===== src/rtl/dff_skid_slice.sv =====
// Two-entry registered valid/ready pipeline slice (main + skid register).
// Every output is driven directly by a flop, so both handshake directions are cut.
module dff_skid_slice #(
  parameter int DATA_WIDTH = 16
) (
  input  logic                  clk,
  input  logic                  rstn,
  input  logic                  flush,
  input  logic                  s_valid,
  output logic                  s_ready,
  input  logic [DATA_WIDTH-1:0] s_data,
  output logic                  m_valid,
  input  logic                  m_ready,
  output logic [DATA_WIDTH-1:0] m_data,
  output logic [1:0]            count
);

  typedef enum logic [1:0] {
    EMPTY = 2'd0,
    ONE   = 2'd1,
    FULL  = 2'd2
  } state_t;

  state_t                state, state_nxt;
  logic [DATA_WIDTH-1:0] main_q, main_nxt;
  logic [DATA_WIDTH-1:0] skid_q, skid_nxt;
  logic                  m_valid_nxt, s_ready_nxt;
  logic                  in_xfer, out_xfer;

  assign in_xfer  = s_valid & s_ready;
  assign out_xfer = m_valid & m_ready;

  always_ff @(posedge clk or negedge rstn) begin
    if (!rstn) begin
      state   <= EMPTY;
      main_q  <= '0;
      skid_q  <= '0;
      m_valid <= 1'b0;
      s_ready <= 1'b1;
    end else begin
      state   <= state_nxt;
      main_q  <= main_nxt;
      skid_q  <= skid_nxt;
      m_valid <= m_valid_nxt;
      s_ready <= s_ready_nxt;
    end
  end

  // Handshake flags are computed from the next state so they stay registered.
  always_comb begin
    state_nxt = state;
    main_nxt  = main_q;
    skid_nxt  = skid_q;
    if (flush) begin
      state_nxt = EMPTY;
      main_nxt  = '0;
      skid_nxt  = '0;
    end else begin
      case (state)
        EMPTY: begin
          if (in_xfer) begin
            main_nxt  = s_data;
            state_nxt = ONE;
          end
        end
        ONE: begin
          if (in_xfer && out_xfer) begin
            main_nxt = s_data;
          end else if (in_xfer) begin
            skid_nxt  = s_data;
            state_nxt = FULL;
          end else if (out_xfer) begin
            state_nxt = EMPTY;
          end
        end
        FULL: begin
          if (out_xfer) begin
            main_nxt  = skid_q;
            state_nxt = ONE;
          end
        end
        default: state_nxt = EMPTY;
      endcase
    end
    m_valid_nxt = (state_nxt != EMPTY);
    s_ready_nxt = (state_nxt != FULL);
  end

  assign m_data = main_q;
  assign count  = state;

endmodule


===== config.mk =====
export PLATFORM = asap7
export DESIGN_NAME = dff_skid_slice
export DESIGN_NICKNAME = d
export VERILOG_FILES = /design/src/rtl/dff_skid_slice.sv
export SDC_FILE = /design/constraint.sdc
export NUM_CORES = 1
export LEC_CHECK = 0
export ABC_CLOCK_PERIOD_IN_PS = 460
export BUFFER_PORTS_ARGS = -buffer_cell BUFx4_ASAP7_75t_R
export CORE_MARGIN = 0.5
export CORE_UTILIZATION = 35
export CORNER = TC
export CTS_CLUSTER_DIAMETER = 25
export DETAILED_ROUTE_END_ITERATION = 16
export GPL_ROUTABILITY_DRIVEN = 0
export SETUP_SLACK_MARGIN = 50.0
export SLEW_MARGIN = 0
export SYNTH_ARGS = -nofsm -noshare
export SYNTH_HDL_FRONTEND = slang
export SYNTH_SLANG_ARGS = --single-unit

===== constraint.sdc =====
# times in ps, capacitances in fF
create_clock -name clk -period 460 [get_ports clk]
set_clock_uncertainty 15 [all_clocks]
set_input_delay 23 -clock clk [delete_from_list [all_inputs] [get_ports clk]]
set_output_delay 23 -clock clk [all_outputs]
set_load 5 [all_outputs]

==> results of run 1 <==
[metrics by stage]
step           hold slack [ps]  power [mW]
2_1_floorplan            -18.7       0.220
3_3_place_gp              29.8       0.254
4_1_cts                   4.30       0.308
5_1_grt                   3.06       0.318
3_5_place_dp              29.5       0.255
6_report                  6.13       0.306
[cell usage after synthesis]
library cell,n
AND2x2_ASAP7_75t_R,2
INVx4_ASAP7_75t_R,1
DFFASRHQNx1_ASAP7_75t_R,36
AO21x1_ASAP7_75t_R,20
NAND2x1_ASAP7_75t_R,32
INVx2_ASAP7_75t_R,1
OA21x2_ASAP7_75t_R,3
INVx1_ASAP7_75t_R,22
NOR2x1_ASAP7_75t_R,16
AOI21x1_ASAP7_75t_R,15
TIEHIx1_ASAP7_75t_R,1
AO221x1_ASAP7_75t_R,1
OA211x2_ASAP7_75t_R,18
BUFx3_ASAP7_75t_R,7
OR3x2_ASAP7_75t_R,1
BUFx2_ASAP7_75t_R,4
BUFx6f_ASAP7_75t_R,4
OAI21x1_ASAP7_75t_R,1
OR3x1_ASAP7_75t_R,16
AND3x1_ASAP7_75t_R,1
[registers in the layout (all words and copies together), names as in the netlist]
name and cells:
skid_q 16, m_valid 1, m_data 16, count 2
s_ready 1
[worst reg2reg max path, delay by kind of cell (launching register included)]
kind,cells,stage delay (ps)
AOI/OAI and AO/OA,3,169
DFF,1,106
and+or+nand+nor,1,44
[routing by layer]
metal	global-route usage, %	share of wire (%)
M2	16.6	41
M3	13.4	49
M4	1.88	5.6
M5	2.29	3.4
M6	0	0
M7	0	0
[power breakdown]
group | switching [mW] | internal, mW | total [mW]
clock network | 0.0293 | 0.0225 | 0.0518
logic | 0.0860 | 0.0585 | 0.145
registers | 0.0110 | 0.0986 | 0.110
total | 0.126 | 0.180 | 0.306
[cell type report]
cell class | count | share of cell area, %
Tap cell | 66 | 5.25
Inverter | 24 | 3.03
Clock buffer | 8 | 1.87
Timing Repair Buffer | 60 | 15.2
Multi-Input combinational cell | 126 | 33.1
Tie cell | 36 | 4.30
Sequential cell | 36 | 37.3
[kinds of logic after synthesis]
group | after synthesis | share of synthesized area (%)
buffers and inverters | 39 | 9.13
other | 1 | 0.154
AOI/OAI and AO/OA | 58 | 21.7
and+or+nand+nor | 68 | 21.0
DFF | 36 | 48.0
[worst max path at each step]
stage | startpoint | slack (ps) | endpoint
global route | count[1] | 93 | m_data[9]
detailed placement | count[1] | 114 | m_data[7]
finish | count[1] | 108 | m_data[9]
CTS | count[1] | 110 | m_data[9]
floorplan | count[1] | 193 | skid_q[3]
global placement | count[1] | 121 | m_data[9]
[timing repair]
action / in CTS / in global routing
hold endpoints to repair: 63 / 0
hold buffers: 19 / 0
setup buffers: 0 / 0
==> report_table.html, run 1 <==
<table>
<tr><th>Metric</th><th>Value</th></tr>
<tr><th colspan="2">Finish</th></tr>
<tr><td>Final design utilization</td><td>45.9%</td></tr>
<tr><td>Area of all placed cells without fillers</td><td>roughly 37 µm²</td></tr>
<tr><td>Area taken by flip-flops and latches</td><td>13.6 µm²</td></tr>
<tr><td>Number of inserted filler cells in the final layout</td><td>around 470</td></tr>
<tr><td>Fraction of layout instances using a drive strength above 1</td><td>32.4%</td></tr>
<tr><td>Non-filler cells, final</td><td>around 360</td></tr>
<tr><td>Number of diodes added for antenna fixing</td><td>0</td></tr>
<tr><td>Area occupied by multi-input gates</td><td>around 12 µm²</td></tr>
<tr><td>Commonest non-fill, non-tap cells in the layout</td><td>40 x BUFx4_ASAP7_75t_R, 36 x DFFASRHQNx1_ASAP7_75t_R, 36 x TIEHIx1_ASAP7_75t_R, 32 x NAND2x1_ASAP7_75t_R, 26 x BUFx2_ASAP7_75t_R</td></tr>
<tr><td>Net total in the final layout</td><td>310</td></tr>
<tr><td>Leading cell type in the layout, fill and taps excluded</td><td>BUFx4_ASAP7_75t_R</td></tr>
<tr><td>Area growth syn-to-layout</td><td>28.9%</td></tr>
<tr><th colspan="2">Critical path</th></tr>
<tr><td>Setup slack of the worst register-to-register path</td><td>108 ps</td></tr>
<tr><td>Slowest CP cell</td><td>DFFASRHQNx1_ASAP7_75t_R</td></tr>
<tr><td>Startpoint class of the critical path</td><td>flip-flop</td></tr>
<tr><td>Maximum fanout encountered on the critical timing path</td><td>32</td></tr>
<tr><td>Critical path buffer and inverter count</td><td>0</td></tr>
<tr><td>Series of cell instances along the critical path</td><td>AO221x1 -&gt; OA21x2 -&gt; NOR2x1 -&gt; AOI21x1</td></tr>
<tr><td>Reg-to-Reg End</td><td>m_data[9]</td></tr>
<tr><td>Logic depth of the worst register-to-register path</td><td>4</td></tr>
<tr><td>Critical path class</td><td>flip-flop to flip-flop</td></tr>
<tr><td>Cell count along the critical path</td><td>4</td></tr>
<tr><td>Crit path required time</td><td>roughly 480 ps</td></tr>
<tr><td>Delay of the slowest cell on the worst path</td><td>between 100 and 150 ps</td></tr>
<tr><td>Cell family with most CP delay</td><td>compound AO/OA/AOI/OAI gates</td></tr>
<tr><td>Critical path arrival</td><td>370 ps</td></tr>
<tr><td>Type of destination of the critical path</td><td>flip-flop</td></tr>
<tr><td>Worst reg2reg path startpoint</td><td>count[1]</td></tr>
<tr><th colspan="2">Route</th></tr>
<tr><td>Count of nets left with antenna violations after detail routing</td><td>0</td></tr>
<tr><td>Routed length per instance</td><td>between 1.5 and 2 µm</td></tr>
<tr><td>Drc violations</td><td>0</td></tr>
<tr><td>Final WL</td><td>~540 µm</td></tr>
<tr><td>Mean number of vias per cell</td><td>5.79</td></tr>
<tr><td>Post-route M2 wirelength</td><td>221 µm</td></tr>
<tr><td>Length of the first detailed-routing pass in iterations</td><td>2</td></tr>
<tr><td>Length of routed M4 wiring</td><td>about 30 µm</td></tr>
<tr><td>M3 Routed Length</td><td>around 260 µm</td></tr>
<tr><td>Initial DRC Count</td><td>41</td></tr>
<tr><td>Routed vias</td><td>slightly above 2000</td></tr>
<tr><th colspan="2">Place</th></tr>
<tr><td>Setup Slack @ Placement</td><td>about 110 ps</td></tr>
<tr><td>Number of placed instances, taps included</td><td>~330</td></tr>
<tr><td>Count of input and output buffers</td><td>40</td></tr>
<tr><td>Post-place instance area</td><td>roughly 35 µm²</td></tr>
<tr><td>Detailed placement HPWL</td><td>about 350 µm</td></tr>
<tr><th colspan="2">CTS</th></tr>
<tr><td>TritonCTS buffer count</td><td>5</td></tr>
<tr><td>Maximum buffer depth of the clock tree</td><td>2</td></tr>
<tr><td># clock sinks</td><td>36</td></tr>
<tr><td>Clock H-tree levels</td><td>2</td></tr>
<tr><td>Clk slew on worst S/H paths</td><td>33 ps</td></tr>
<tr><td>Later-pin clock latency in the skew report</td><td>53 ps</td></tr>
<tr><td>TritonCTS clock tree</td><td>done</td></tr>
<tr><td>Root cell of the clock tree</td><td>BUFx2_ASAP7_75t_R</td></tr>
<tr><td>Post-CTS resize count</td><td>0</td></tr>
<tr><th colspan="2">Pwr</th></tr>
<tr><td>P per Cell Area</td><td>about 8400 nW/µm²</td></tr>
<tr><td>Lkg Pwr</td><td>between 20 and 25 nW</td></tr>
<tr><td>Max VDD drop</td><td>between 0.0015 and 0.002 V</td></tr>
<tr><th colspan="2">Timing</th></tr>
<tr><td>Actual slew at the worst max-slew pin</td><td>approximately 180 ps</td></tr>
<tr><td>Final clock period utilization by the worst path</td><td>about 77%</td></tr>
<tr><td>Final min period</td><td>roughly 350 ps</td></tr>
<tr><td>Min setup slack post-route</td><td>108 ps</td></tr>
<tr><td>Fmax</td><td>2840 MHz</td></tr>
<tr><td>Final count of pins violating max slew</td><td>0</td></tr>
<tr><td>Worst relative slew slack</td><td>42.6%</td></tr>
<tr><td>Final TNS setup</td><td>0 ps</td></tr>
<tr><td>Setup-failing EPs final</td><td>0</td></tr>
<tr><td>RSZ-0062 raised after global routing</td><td>false</td></tr>
<tr><td>Hold Violations, Final</td><td>0</td></tr>
<tr><th colspan="2">Floorplanning</th></tr>
<tr><td>IO Pins</td><td>41</td></tr>
<tr><td>Core region area</td><td>roughly 80 µm²</td></tr>
<tr><td>Die footprint</td><td>100 µm²</td></tr>
<tr><td>Vertical die dimension</td><td>approximately 10 µm</td></tr>
<tr><td>Initial Util</td><td>35.6%</td></tr>
<tr><td>Die Width</td><td>between 10 and 15 µm</td></tr>
<tr><td>Placement Rows</td><td>33</td></tr>
<tr><th colspan="2">Hold path</th></tr>
<tr><td>Min-Delay Endpoint</td><td>m_valid</td></tr>
<tr><td>Min-Delay Path Class</td><td>primary input to flip-flop</td></tr>
<tr><td>Hold Crit Depth</td><td>4</td></tr>
<tr><td>Hold path startpoint</td><td>m_ready</td></tr>
<tr><th colspan="2">Global routing</th></tr>
<tr><td>Maximum number of pins on one net before global-route repair</td><td>37</td></tr>
<tr><td>First-pass GRT wire length</td><td>roughly 880 µm</td></tr>
<tr><td>Vias in the first global route</td><td>roughly 1900</td></tr>
<tr><td>Global route overflow</td><td>0</td></tr>
<tr><td>Total routing usage reported by global routing</td><td>between 6 and 7%</td></tr>
<tr><th colspan="2">Status</th></tr>
<tr><td>Status</td><td>finished clean</td></tr>
<tr><th colspan="2">Synth</th></tr>
<tr><td>Fraction of synthesized cell area taken by the top area cell type</td><td>about half</td></tr>
<tr><td>Cell type with the largest total area after synthesis</td><td>DFFASRHQNx1_ASAP7_75t_R</td></tr>
<tr><td>Avg Cell Area, Syn</td><td>between 0.1 and 0.15 µm²</td></tr>
<tr><td>Total of warnings raised by yosys</td><td>1</td></tr>
<tr><td>Unique masters post-synth</td><td>20</td></tr>
<tr><td>Sequential cell area fraction in the yosys report</td><td>48.0%</td></tr>
<tr><td>Post-synthesis instance area</td><td>~28 µm²</td></tr>
<tr><td>Number of register bits inferred by synthesis</td><td>36</td></tr>
<tr><td>Syn Inst Count</td><td>~200</td></tr>
<tr><td>Synth top area cells</td><td>DFFASRHQNx1_ASAP7_75t_R 48%, NAND2x1_ASAP7_75t_R 9.9%, OA211x2_ASAP7_75t_R 7.4%</td></tr>
<tr><th colspan="2">Job</th></tr>
<tr><td>Total of max-cap violations</td><td>0</td></tr>
</table>
(Power assumes the default switching activity.)
==> run 2, diff against run 1 <==
Settings changed: ABC_AREA set to 1, ABC_CLOCK_PERIOD_IN_PS 460 to 340.
Clock period 460 ps to 340 ps, I/O delays scaled along.
==> run 2 against run 1 <==
  * Combinational power up 120%
  * Global-route usage shrank 0.39 points
  * Non-clock buffer count grew 20
  * Register-to-register slack worse by 36 ps
  * Critical path depth up 3
  * Synthesized area is 26% higher
  * Largest power group unchanged
  * Highest routed layer unchanged
==> report_table.html, run 2 <==
<table>
<tr><th>Metric</th><th>Value</th></tr>
<tr><th colspan="2">Synth</th></tr>
<tr><td>Total of warnings raised by yosys</td><td>1</td></tr>
<tr><td>Share of async-settable or async-resettable flops after synthesis</td><td>100%</td></tr>
<tr><td>Most numerous cell types in the synthesized netlist</td><td>45 x INVx1_ASAP7_75t_R, 41 x AOI21x1_ASAP7_75t_R, 36 x DFFASRHQNx1_ASAP7_75t_R</td></tr>
<tr><td>Cell type with the largest total area after synthesis</td><td>DFFASRHQNx1_ASAP7_75t_R</td></tr>
<tr><td>Unique masters post-synth</td><td>20</td></tr>
<tr><td>Syn Inst Count</td><td>roughly 260</td></tr>
<tr><td>Top FF cell, synth</td><td>DFFASRHQNx1_ASAP7_75t_R</td></tr>
<tr><td>Synth top area cells</td><td>DFFASRHQNx1_ASAP7_75t_R 38%, AOI21x1_ASAP7_75t_R 13%, NOR2x2_ASAP7_75t_R 8.5%</td></tr>
<tr><td>Count leader, synth</td><td>INVx1_ASAP7_75t_R</td></tr>
<tr><td>Post-synthesis instance area</td><td>35.9 µm²</td></tr>
<tr><td>Number of register bits inferred by synthesis</td><td>36</td></tr>
<tr><td>Fraction of synthesized cell area taken by the top area cell type</td><td>a little under two fifths</td></tr>
<tr><td>Avg Cell Area, Syn</td><td>between 0.1 and 0.15 µm²</td></tr>
<tr><td>Sequential cell area fraction in the yosys report</td><td>between 30% and 40%</td></tr>
<tr><th colspan="2">Global routing</th></tr>
<tr><td>Global route overflow</td><td>0</td></tr>
<tr><td>M2 demand-to-capacity share in global routing</td><td>14.3%</td></tr>
<tr><td>First-pass GRT wire length</td><td>1.05 mm</td></tr>
<tr><td>Total routing usage reported by global routing</td><td>around 6.6%</td></tr>
<tr><td>Maximum number of pins on one net before global-route repair</td><td>37</td></tr>
<tr><td>Most Crowded Layer GR</td><td>M2</td></tr>
<tr><td>M3 track demand over resource</td><td>about 14%</td></tr>
<tr><td>Vias in the first global route</td><td>~2400</td></tr>
<tr><td>Global Route M4 Usage</td><td>under 10%</td></tr>
<tr><th colspan="2">Timing</th></tr>
<tr><td>Worst relative slew slack</td><td>between 50% and 60%</td></tr>
<tr><td>Final min period</td><td>approximately 270 ps</td></tr>
<tr><td>Actual slew at the worst max-slew pin</td><td>about 160 ps</td></tr>
<tr><td>Final TNS setup</td><td>0 ps</td></tr>
<tr><td>Worst hold slack after final layout</td><td>3.82 ps</td></tr>
<tr><td>RSZ-0062 raised after global routing</td><td>false</td></tr>
<tr><td>Fmax</td><td>approximately 3700 MHz</td></tr>
<tr><td>Setup-failing EPs final</td><td>0</td></tr>
<tr><td>Final count of pins violating max slew</td><td>0</td></tr>
<tr><td>Hold Violations, Final</td><td>0</td></tr>
<tr><td>Final clock period utilization by the worst path</td><td>between 70% and 80%</td></tr>
<tr><th colspan="2">CTS</th></tr>
<tr><td>Clock H-tree levels</td><td>2</td></tr>
<tr><td>Maximum buffer depth of the clock tree</td><td>2</td></tr>
<tr><td>TritonCTS clock tree</td><td>done</td></tr>
<tr><td>Post-CTS resize count</td><td>0</td></tr>
<tr><td>Root cell of the clock tree</td><td>BUFx2_ASAP7_75t_R</td></tr>
<tr><td>Clk slew on worst S/H paths</td><td>between 30 and 40 ps</td></tr>
<tr><td>Later-pin clock latency in the skew report</td><td>just over 50 ps</td></tr>
<tr><td># clock sinks</td><td>36</td></tr>
<tr><td>TritonCTS buffer count</td><td>5</td></tr>
<tr><th colspan="2">Route</th></tr>
<tr><td>Drc violations</td><td>0</td></tr>
<tr><td>Count of nets left with antenna violations after detail routing</td><td>0</td></tr>
<tr><td>Length of the first detailed-routing pass in iterations</td><td>2</td></tr>
<tr><td>Initial DRC Count</td><td>between 50 and 60</td></tr>
<tr><td>Length of routed M4 wiring</td><td>25 µm</td></tr>
<tr><td>Mean number of vias per cell</td><td>5.33</td></tr>
<tr><td>M3 Routed Length</td><td>around 320 µm</td></tr>
<tr><td>Final WL</td><td>roughly 610 µm</td></tr>
<tr><td>Routed length per instance</td><td>approximately 1.4 µm</td></tr>
<tr><td>Post-route M2 wirelength</td><td>248 µm</td></tr>
<tr><td>Routed vias</td><td>roughly 2400</td></tr>
<tr><th colspan="2">Place</th></tr>
<tr><td>Detailed placement HPWL</td><td>448 µm</td></tr>
<tr><td>Count of input and output buffers</td><td>40</td></tr>
<tr><th colspan="2">Hold path</th></tr>
<tr><td>Min-Delay Path Class</td><td>primary input to flip-flop</td></tr>
<tr><th colspan="2">Finish</th></tr>
<tr><td>Leading cell type in the layout, fill and taps excluded</td><td>INVx1_ASAP7_75t_R</td></tr>
<tr><td>Area growth syn-to-layout</td><td>28.2%</td></tr>
<tr><td>Fraction of layout instances using a drive strength above 1</td><td>between 30% and 40%</td></tr>
<tr><td>Net total in the final layout</td><td>between 300 and 400</td></tr>
<tr><td>Commonest non-fill, non-tap cells in the layout</td><td>45 x INVx1_ASAP7_75t_R, 41 x AOI21x1_ASAP7_75t_R, 40 x BUFx4_ASAP7_75t_R, 36 x DFFASRHQNx1_ASAP7_75t_R, 36 x TIEHIx1_ASAP7_75t_R</td></tr>
<tr><td>Number of diodes added for antenna fixing</td><td>0</td></tr>
<tr><th colspan="2">Floorplanning</th></tr>
<tr><td>Core region area</td><td>about 100 µm²</td></tr>
<tr><td>Die Width</td><td>~11 µm</td></tr>
<tr><td>Die footprint</td><td>~120 µm²</td></tr>
<tr><td>IO Pins</td><td>41</td></tr>
<tr><td>Placement Rows</td><td>37</td></tr>
<tr><td>Vertical die dimension</td><td>approximately 11 µm</td></tr>
<tr><td>Initial Util</td><td>35.8%</td></tr>
<tr><th colspan="2">Job</th></tr>
<tr><td>Total of max-cap violations</td><td>0</td></tr>
<tr><th colspan="2">Critical path</th></tr>
<tr><td>Setup slack of the worst register-to-register path</td><td>between 70 and 80 ps</td></tr>
<tr><td>Critical path class</td><td>flip-flop to flip-flop</td></tr>
<tr><td>Type of destination of the critical path</td><td>flip-flop</td></tr>
<tr><td>Cell family with most CP delay</td><td>buffers and inverters</td></tr>
<tr><td>Series of cell instances along the critical path</td><td>BUFx3 -&gt; AOI21x1 -&gt; INVx1 -&gt; OAI21x1 -&gt; BUFx3 -&gt; NAND2x1 -&gt; OAI21x1</td></tr>
<tr><td>Critical path buffer and inverter count</td><td>3</td></tr>
<tr><td>Startpoint class of the critical path</td><td>flip-flop</td></tr>
<tr><td>Delay of the slowest cell on the worst path</td><td>~75 ps</td></tr>
<tr><td>Critical path arrival</td><td>286 ps</td></tr>
<tr><td>Crit path required time</td><td>~360 ps</td></tr>
<tr><td>Slowest CP cell</td><td>DFFASRHQNx1_ASAP7_75t_R</td></tr>
<tr><td>Maximum fanout encountered on the critical timing path</td><td>20</td></tr>
<tr><th colspan="2">Status</th></tr>
<tr><td>Status</td><td>finished clean</td></tr>
<tr><th colspan="2">Pwr</th></tr>
<tr><td>P per Cell Area</td><td>between 10000 and 15000 nW/µm²</td></tr>
<tr><td>Lkg Pwr</td><td>roughly 30 nW</td></tr>
<tr><td>Max VDD drop</td><td>approximately 0.0040 V</td></tr>
</table>
-- run 2: changes by cell type in the layout (fill, tap and decap cells not counted), moves of 5 or more --
cell | previous run | this run
AOI21x1_ASAP7_75t_R | 15 | 41
INVx1_ASAP7_75t_R | 22 | 45
NOR2x2_ASAP7_75t_R | 0 | 21
OA211x2_ASAP7_75t_R | 18 | 0
OAI21x1_ASAP7_75t_R | 1 | 17
OR3x1_ASAP7_75t_R | 16 | 0
BUFx3_ASAP7_75t_R | 1 | 12
NOR2x1_ASAP7_75t_R | 16 | 24
AO21x1_ASAP7_75t_R | 20 | 13
NAND3x1_ASAP7_75t_R | 0 | 6
BUFx2_ASAP7_75t_R | 26 | 31
-- run 2: what timing repair did --
action	4_1_cts	5_1_grt
hold buffers	24	1
endpoints found under the hold margin	61	1
setup buffers	7	0
endpoints found under the setup margin	22	0
-- run 2: power breakdown --
group / total [mW] / leakage (nW) / switching (mW) / internal (mW)
Sequential: 0.156 / 5.92 / 0.0120 / 0.144
Clock: 0.0739 / 0.793 / 0.0425 / 0.0313
Combinational: 0.314 / 23.5 / 0.198 / 0.116
-- run 2: cell families after synthesis --
kind of cell | count (synthesis) | share of synthesized area, %
compound gates | 71 | 22.0
other cells | 1 | 0.122
buf+inv | 65 | 11.4
simple gates | 91 | 28.4
flops | 36 | 38.0
-- run 2: path summary, 6_finish.rpt --
kind	endpoint	cells after the start	from
setup / recovery	skid_q[5]	7	count[0]
setup reg to reg	skid_q[5]	7	count[0]
hold / removal	count[0]	5	s_valid
hold reg to reg	skid_q[15]	1	skid_q[15]
max in group asynchronous	s_ready	3	rstn
min in group asynchronous	skid_q[9]	3	rstn
-- run 2: layout make-up --
class,instances,area (µm²)
well taps,74,2.16
tie cells,36,1.57
clock inverters,1,0.0729
multi-input cells,162,18.1
repair buffers,80,7.39
fillers,574,54.4
inverters,51,2.39
flip-flops and latches,36,13.6
clock buffers,7,0.642
-- run 2: worst reg2reg max path: stages (launching register included) --
cell and delay (ps):
DFFASRHQNx1_ASAP7_75t_R 75, BUFx3_ASAP7_75t_R 34, AOI21x1_ASAP7_75t_R 18, INVx1_ASAP7_75t_R 12, OAI21x1_ASAP7_75t_R 12, BUFx3_ASAP7_75t_R 44
NAND2x1_ASAP7_75t_R 28, OAI21x1_ASAP7_75t_R 11
-- run 2: metal layers --
metal | part of all wire, % | vias up
M1 | - | 983
M2 | 41 | 1302
M3 | 52 | 70
M4 | 4.1 | 29
M5 | 3.0 | 0
M6 | 0 | 0
M7 | 0 | -
-- run 2: per-stage QoR --
step                area [µm²]  worst slack, ps  cells  utilization (%)  total power, mW
floorplan                 37.4             72.8    299                -            0.399
global route              46.0             61.6    447             45.8            0.566
CTS                       45.9             74.4    446             45.8            0.550
finish                    46.0             71.6    447             45.8            0.544
global placement          42.7             30.0    407             42.5            0.459
detailed placement        42.7             23.6    407             42.5            0.461
==> run 3, diff against run 2 <==
Settings changed: ABC_CLOCK_PERIOD_IN_PS 340 to 240.
Clock period 340 ps to 240 ps, I/O delays scaled along.
==> run 3 against run 2 <==
  * The run now ends with negative setup slack unresolved
  * Final cell count is 9.8% higher
  * Worst hold slack worse by 0.12 ps
  * Count of clock-buffer cells in the layout stayed put
  * First-iteration DRC count is 45% lower
  * Critical path depth is 1 higher
  * Utilization is 6.5 points higher
  * Sequential share of layout area is 3.7 points lower
  * Via count is 8.4% higher
  * Sequential power is 42% higher
  * Worst setup slack worse by 81 ps
  * Combinational power is 89% higher
  * Critical path type unchanged
  * Critical endpoint is now m_data[2]
==> report_table.html, run 3 (synthesis gave the netlist of run 2 again) <==
<table>
<tr><th>Metric</th><th>Value</th></tr>
<tr><th colspan="2">Critical path</th></tr>
<tr><td>Crit path required time</td><td>about 260 ps</td></tr>
<tr><td>Setup slack of the worst register-to-register path</td><td>-9 ps</td></tr>
<tr><td>Startpoint class of the critical path</td><td>flip-flop</td></tr>
<tr><td>Critical path arrival</td><td>271 ps</td></tr>
<tr><td>Series of cell instances along the critical path</td><td>BUFx3 -&gt; BUFx6f -&gt; NAND2x2 -&gt; NAND3x2 -&gt; NAND2x2 -&gt; BUFx6f -&gt; NOR2x2 -&gt; NOR2x1</td></tr>
<tr><td>Critical path class</td><td>flip-flop to flip-flop</td></tr>
<tr><td>Type of destination of the critical path</td><td>flip-flop</td></tr>
<tr><td>Critical path buffer and inverter count</td><td>3</td></tr>
<tr><td>Slowest CP cell</td><td>DFFASRHQNx1_ASAP7_75t_R</td></tr>
<tr><td>Cell family with most CP delay</td><td>simple AND/OR/NAND/NOR gates</td></tr>
<tr><td>Delay of the slowest cell on the worst path</td><td>between 60 and 70 ps</td></tr>
<tr><td>Maximum fanout encountered on the critical timing path</td><td>6</td></tr>
<tr><th colspan="2">Pwr</th></tr>
<tr><td>Max VDD drop</td><td>~0.0055 V</td></tr>
<tr><td>P_int</td><td>approximately 520 µW</td></tr>
<tr><td>Combinational power share</td><td>roughly 64%</td></tr>
<tr><td>Overall power of the completed layout</td><td>approximately 920 µW</td></tr>
<tr><td>Seq pwr share</td><td>24.1%</td></tr>
<tr><td>P_sw</td><td>about 400 µW</td></tr>
<tr><td>Net Sw Frac</td><td>a little over two fifths</td></tr>
<tr><td>Lkg Pwr</td><td>39.8 nW</td></tr>
<tr><td>Portion of total power attributed to the clock network</td><td>around 12%</td></tr>
<tr><td>P per Cell Area</td><td>about 18000 nW/µm²</td></tr>
<tr><th colspan="2">Route</th></tr>
<tr><td>M3 Routed Length</td><td>approximately 340 µm</td></tr>
<tr><td>Final WL</td><td>665 µm</td></tr>
<tr><td>Post-route M2 wirelength</td><td>roughly 270 µm</td></tr>
<tr><td>Mean number of vias per cell</td><td>around 5.3</td></tr>
<tr><td>Count of nets left with antenna violations after detail routing</td><td>0</td></tr>
<tr><td>Drc violations</td><td>0</td></tr>
<tr><td>Initial DRC Count</td><td>32</td></tr>
<tr><td>Routed length per instance</td><td>1.35 µm</td></tr>
<tr><td>Length of the first detailed-routing pass in iterations</td><td>2</td></tr>
<tr><td>Length of routed M4 wiring</td><td>roughly 36 µm</td></tr>
<tr><td>Routed vias</td><td>2584</td></tr>
<tr><th colspan="2">Finish</th></tr>
<tr><td>Area growth syn-to-layout</td><td>46.3%</td></tr>
<tr><td>Area of all placed cells without fillers</td><td>around 52 µm²</td></tr>
<tr><td>Number of diodes added for antenna fixing</td><td>0</td></tr>
<tr><td>Net total in the final layout</td><td>approximately 440</td></tr>
<tr><td>Commonest non-fill, non-tap cells in the layout</td><td>41 x INVx1_ASAP7_75t_R, 41 x AOI21x1_ASAP7_75t_R, 40 x BUFx2_ASAP7_75t_R, 36 x DFFASRHQNx1_ASAP7_75t_R, 36 x TIEHIx1_ASAP7_75t_R</td></tr>
<tr><td>Non-filler cells, final</td><td>about 500</td></tr>
<tr><td>Fraction of layout instances using a drive strength above 1</td><td>~44%</td></tr>
<tr><td>Number of inserted filler cells in the final layout</td><td>about 570</td></tr>
<tr><td>Final design utilization</td><td>between 50% and 60%</td></tr>
<tr><th colspan="2">CTS</th></tr>
<tr><td>Clk slew on worst S/H paths</td><td>32 ps</td></tr>
<tr><td>Root cell of the clock tree</td><td>BUFx2_ASAP7_75t_R</td></tr>
<tr><td>TritonCTS clock tree</td><td>done</td></tr>
<tr><td>Maximum buffer depth of the clock tree</td><td>2</td></tr>
<tr><td>TritonCTS buffer count</td><td>5</td></tr>
<tr><td>Later-pin clock latency in the skew report</td><td>roughly 53 ps</td></tr>
<tr><td>Clock H-tree levels</td><td>2</td></tr>
<tr><td># clock sinks</td><td>36</td></tr>
<tr><th colspan="2">Place</th></tr>
<tr><td>Post-place instance area</td><td>between 40 and 50 µm²</td></tr>
<tr><td>Number of placed instances, taps included</td><td>roughly 420</td></tr>
<tr><td>Count of input and output buffers</td><td>40</td></tr>
<tr><td>Detailed placement HPWL</td><td>about 470 µm</td></tr>
<tr><td>Setup Slack @ Placement</td><td>between 4 and 5 ps</td></tr>
<tr><th colspan="2">Status</th></tr>
<tr><td>Status</td><td>finished, violations left</td></tr>
<tr><td>Violations in the final reports</td><td>negative setup slack</td></tr>
<tr><th colspan="2">Floorplanning</th></tr>
<tr><td>Vertical die dimension</td><td>between 10 and 15 µm</td></tr>
<tr><td>Initial Util</td><td>35.8%</td></tr>
<tr><td>Die Width</td><td>~11 µm</td></tr>
<tr><td>Placement Rows</td><td>37</td></tr>
<tr><td>IO Pins</td><td>a little over 40</td></tr>
<tr><td>Core region area</td><td>approximately 100 µm²</td></tr>
<tr><td>Die footprint</td><td>between 100 and 150 µm²</td></tr>
<tr><th colspan="2">Timing</th></tr>
<tr><td>Final TNS setup</td><td>-114 ps</td></tr>
<tr><td>Setup-failing EPs final</td><td>16</td></tr>
<tr><td>Min setup slack post-route</td><td>-9.50 ps</td></tr>
<tr><td>Final count of pins violating max slew</td><td>0</td></tr>
<tr><td>Final min period</td><td>roughly 250 ps</td></tr>
<tr><td>Fmax</td><td>4010 MHz</td></tr>
<tr><td>Worst hold slack after final layout</td><td>between 3 and 4 ps</td></tr>
<tr><td>Hold Violations, Final</td><td>0</td></tr>
<tr><td>Worst relative slew slack</td><td>47.8%</td></tr>
<tr><td>Actual slew at the worst max-slew pin</td><td>around 170 ps</td></tr>
<tr><td>Final clock period utilization by the worst path</td><td>104%</td></tr>
<tr><td>RSZ-0062 raised after global routing</td><td>true</td></tr>
<tr><th colspan="2">Global routing</th></tr>
<tr><td>Maximum number of pins on one net before global-route repair</td><td>37</td></tr>
<tr><td>First-pass GRT wire length</td><td>1.12 mm</td></tr>
<tr><td>Global route overflow</td><td>0</td></tr>
<tr><td>Vias in the first global route</td><td>between 2000 and 2500</td></tr>
<tr><td>Total routing usage reported by global routing</td><td>under 10%</td></tr>
<tr><th colspan="2">Job</th></tr>
<tr><td>Total of max-cap violations</td><td>0</td></tr>
<tr><th colspan="2">Hold path</th></tr>
<tr><td>Min-Delay Path Class</td><td>primary input to flip-flop</td></tr>
</table>
-- run 3: cell types whose count changed in the layout (fill, tap and decap cells not counted), moves of 6 or more --
cell,delta
BUFx3_ASAP7_75t_R,+22
BUFx4_ASAP7_75t_R,-19
BUFx6f_ASAP7_75t_R,+19
NAND2x1_ASAP7_75t_R,-11
NAND2x2_ASAP7_75t_R,+11
BUFx4f_ASAP7_75t_R,+10
BUFx2_ASAP7_75t_R,+9
NOR2x1_ASAP7_75t_R,-6
NOR2x2_ASAP7_75t_R,+6
-- run 3: routing by layer --
metal  GRT usage [%]  vias up  share of wire (%)
M5              2.10        0                2.4
M7                 0        -                  0
M2              16.9     1387                 40
M6                 0        0                  0
M1                 -     1071                  -
M3              14.0       95                 52
M4              1.87       31                5.4
-- run 3: power groups by stage --
stage	Combinational, mW	Sequential (mW)	Clock, mW
final	0.592	0.222	0.106
after global routing	0.616	0.224	0.114
after CTS	0.558	0.221	0.110
after detailed placement	0.469	0.226	0
after global placement	0.466	0.225	0
after floorplan	0.349	0.224	0
-- run 3: worst paths after layout --
check / startpoint / endpoint / cells after the start
min in group asynchronous: rstn / skid_q[9] / 3
setup / recovery: count[0] / m_data[2] / 8
hold / removal: s_data[9] / m_data[9] / 6
max in group asynchronous: rstn / s_ready / 3
setup reg to reg: count[0] / m_data[2] / 8
hold reg to reg: skid_q[0] / skid_q[0] / 1
-- run 3: worst min-delay path, cell delays in order --
cell	delay, ps
BUFx2_ASAP7_75t_R	15
BUFx4_ASAP7_75t_R	25
OAI21x1_ASAP7_75t_R	8
AOI21x1_ASAP7_75t_R	12
NOR2x2_ASAP7_75t_R	12
NOR2x2_ASAP7_75t_R	8
-- run 3: area by class of cell --
cell class,count,area (µm²),share of cell area [%]
multi-input cells,162,19.1,36.4
repair buffers,125,12.8,24.4
clock buffers,7,0.714,1.36
flip-flops and latches,36,13.6,26.0
tie cells,36,1.57,3.00
well taps,74,2.16,4.11
inverters,51,2.46,4.69
-- run 3: timing repair --
action | in CTS | in global routing
hold endpoints to repair | 65 | 3
setup buffers | 20 | 5
endpoints found under the setup margin | 56 | 55
gates resized for setup | 29 | 29
hold buffers | 32 | 3
pin swaps | 18 | 12
gates cloned | 2 | 0
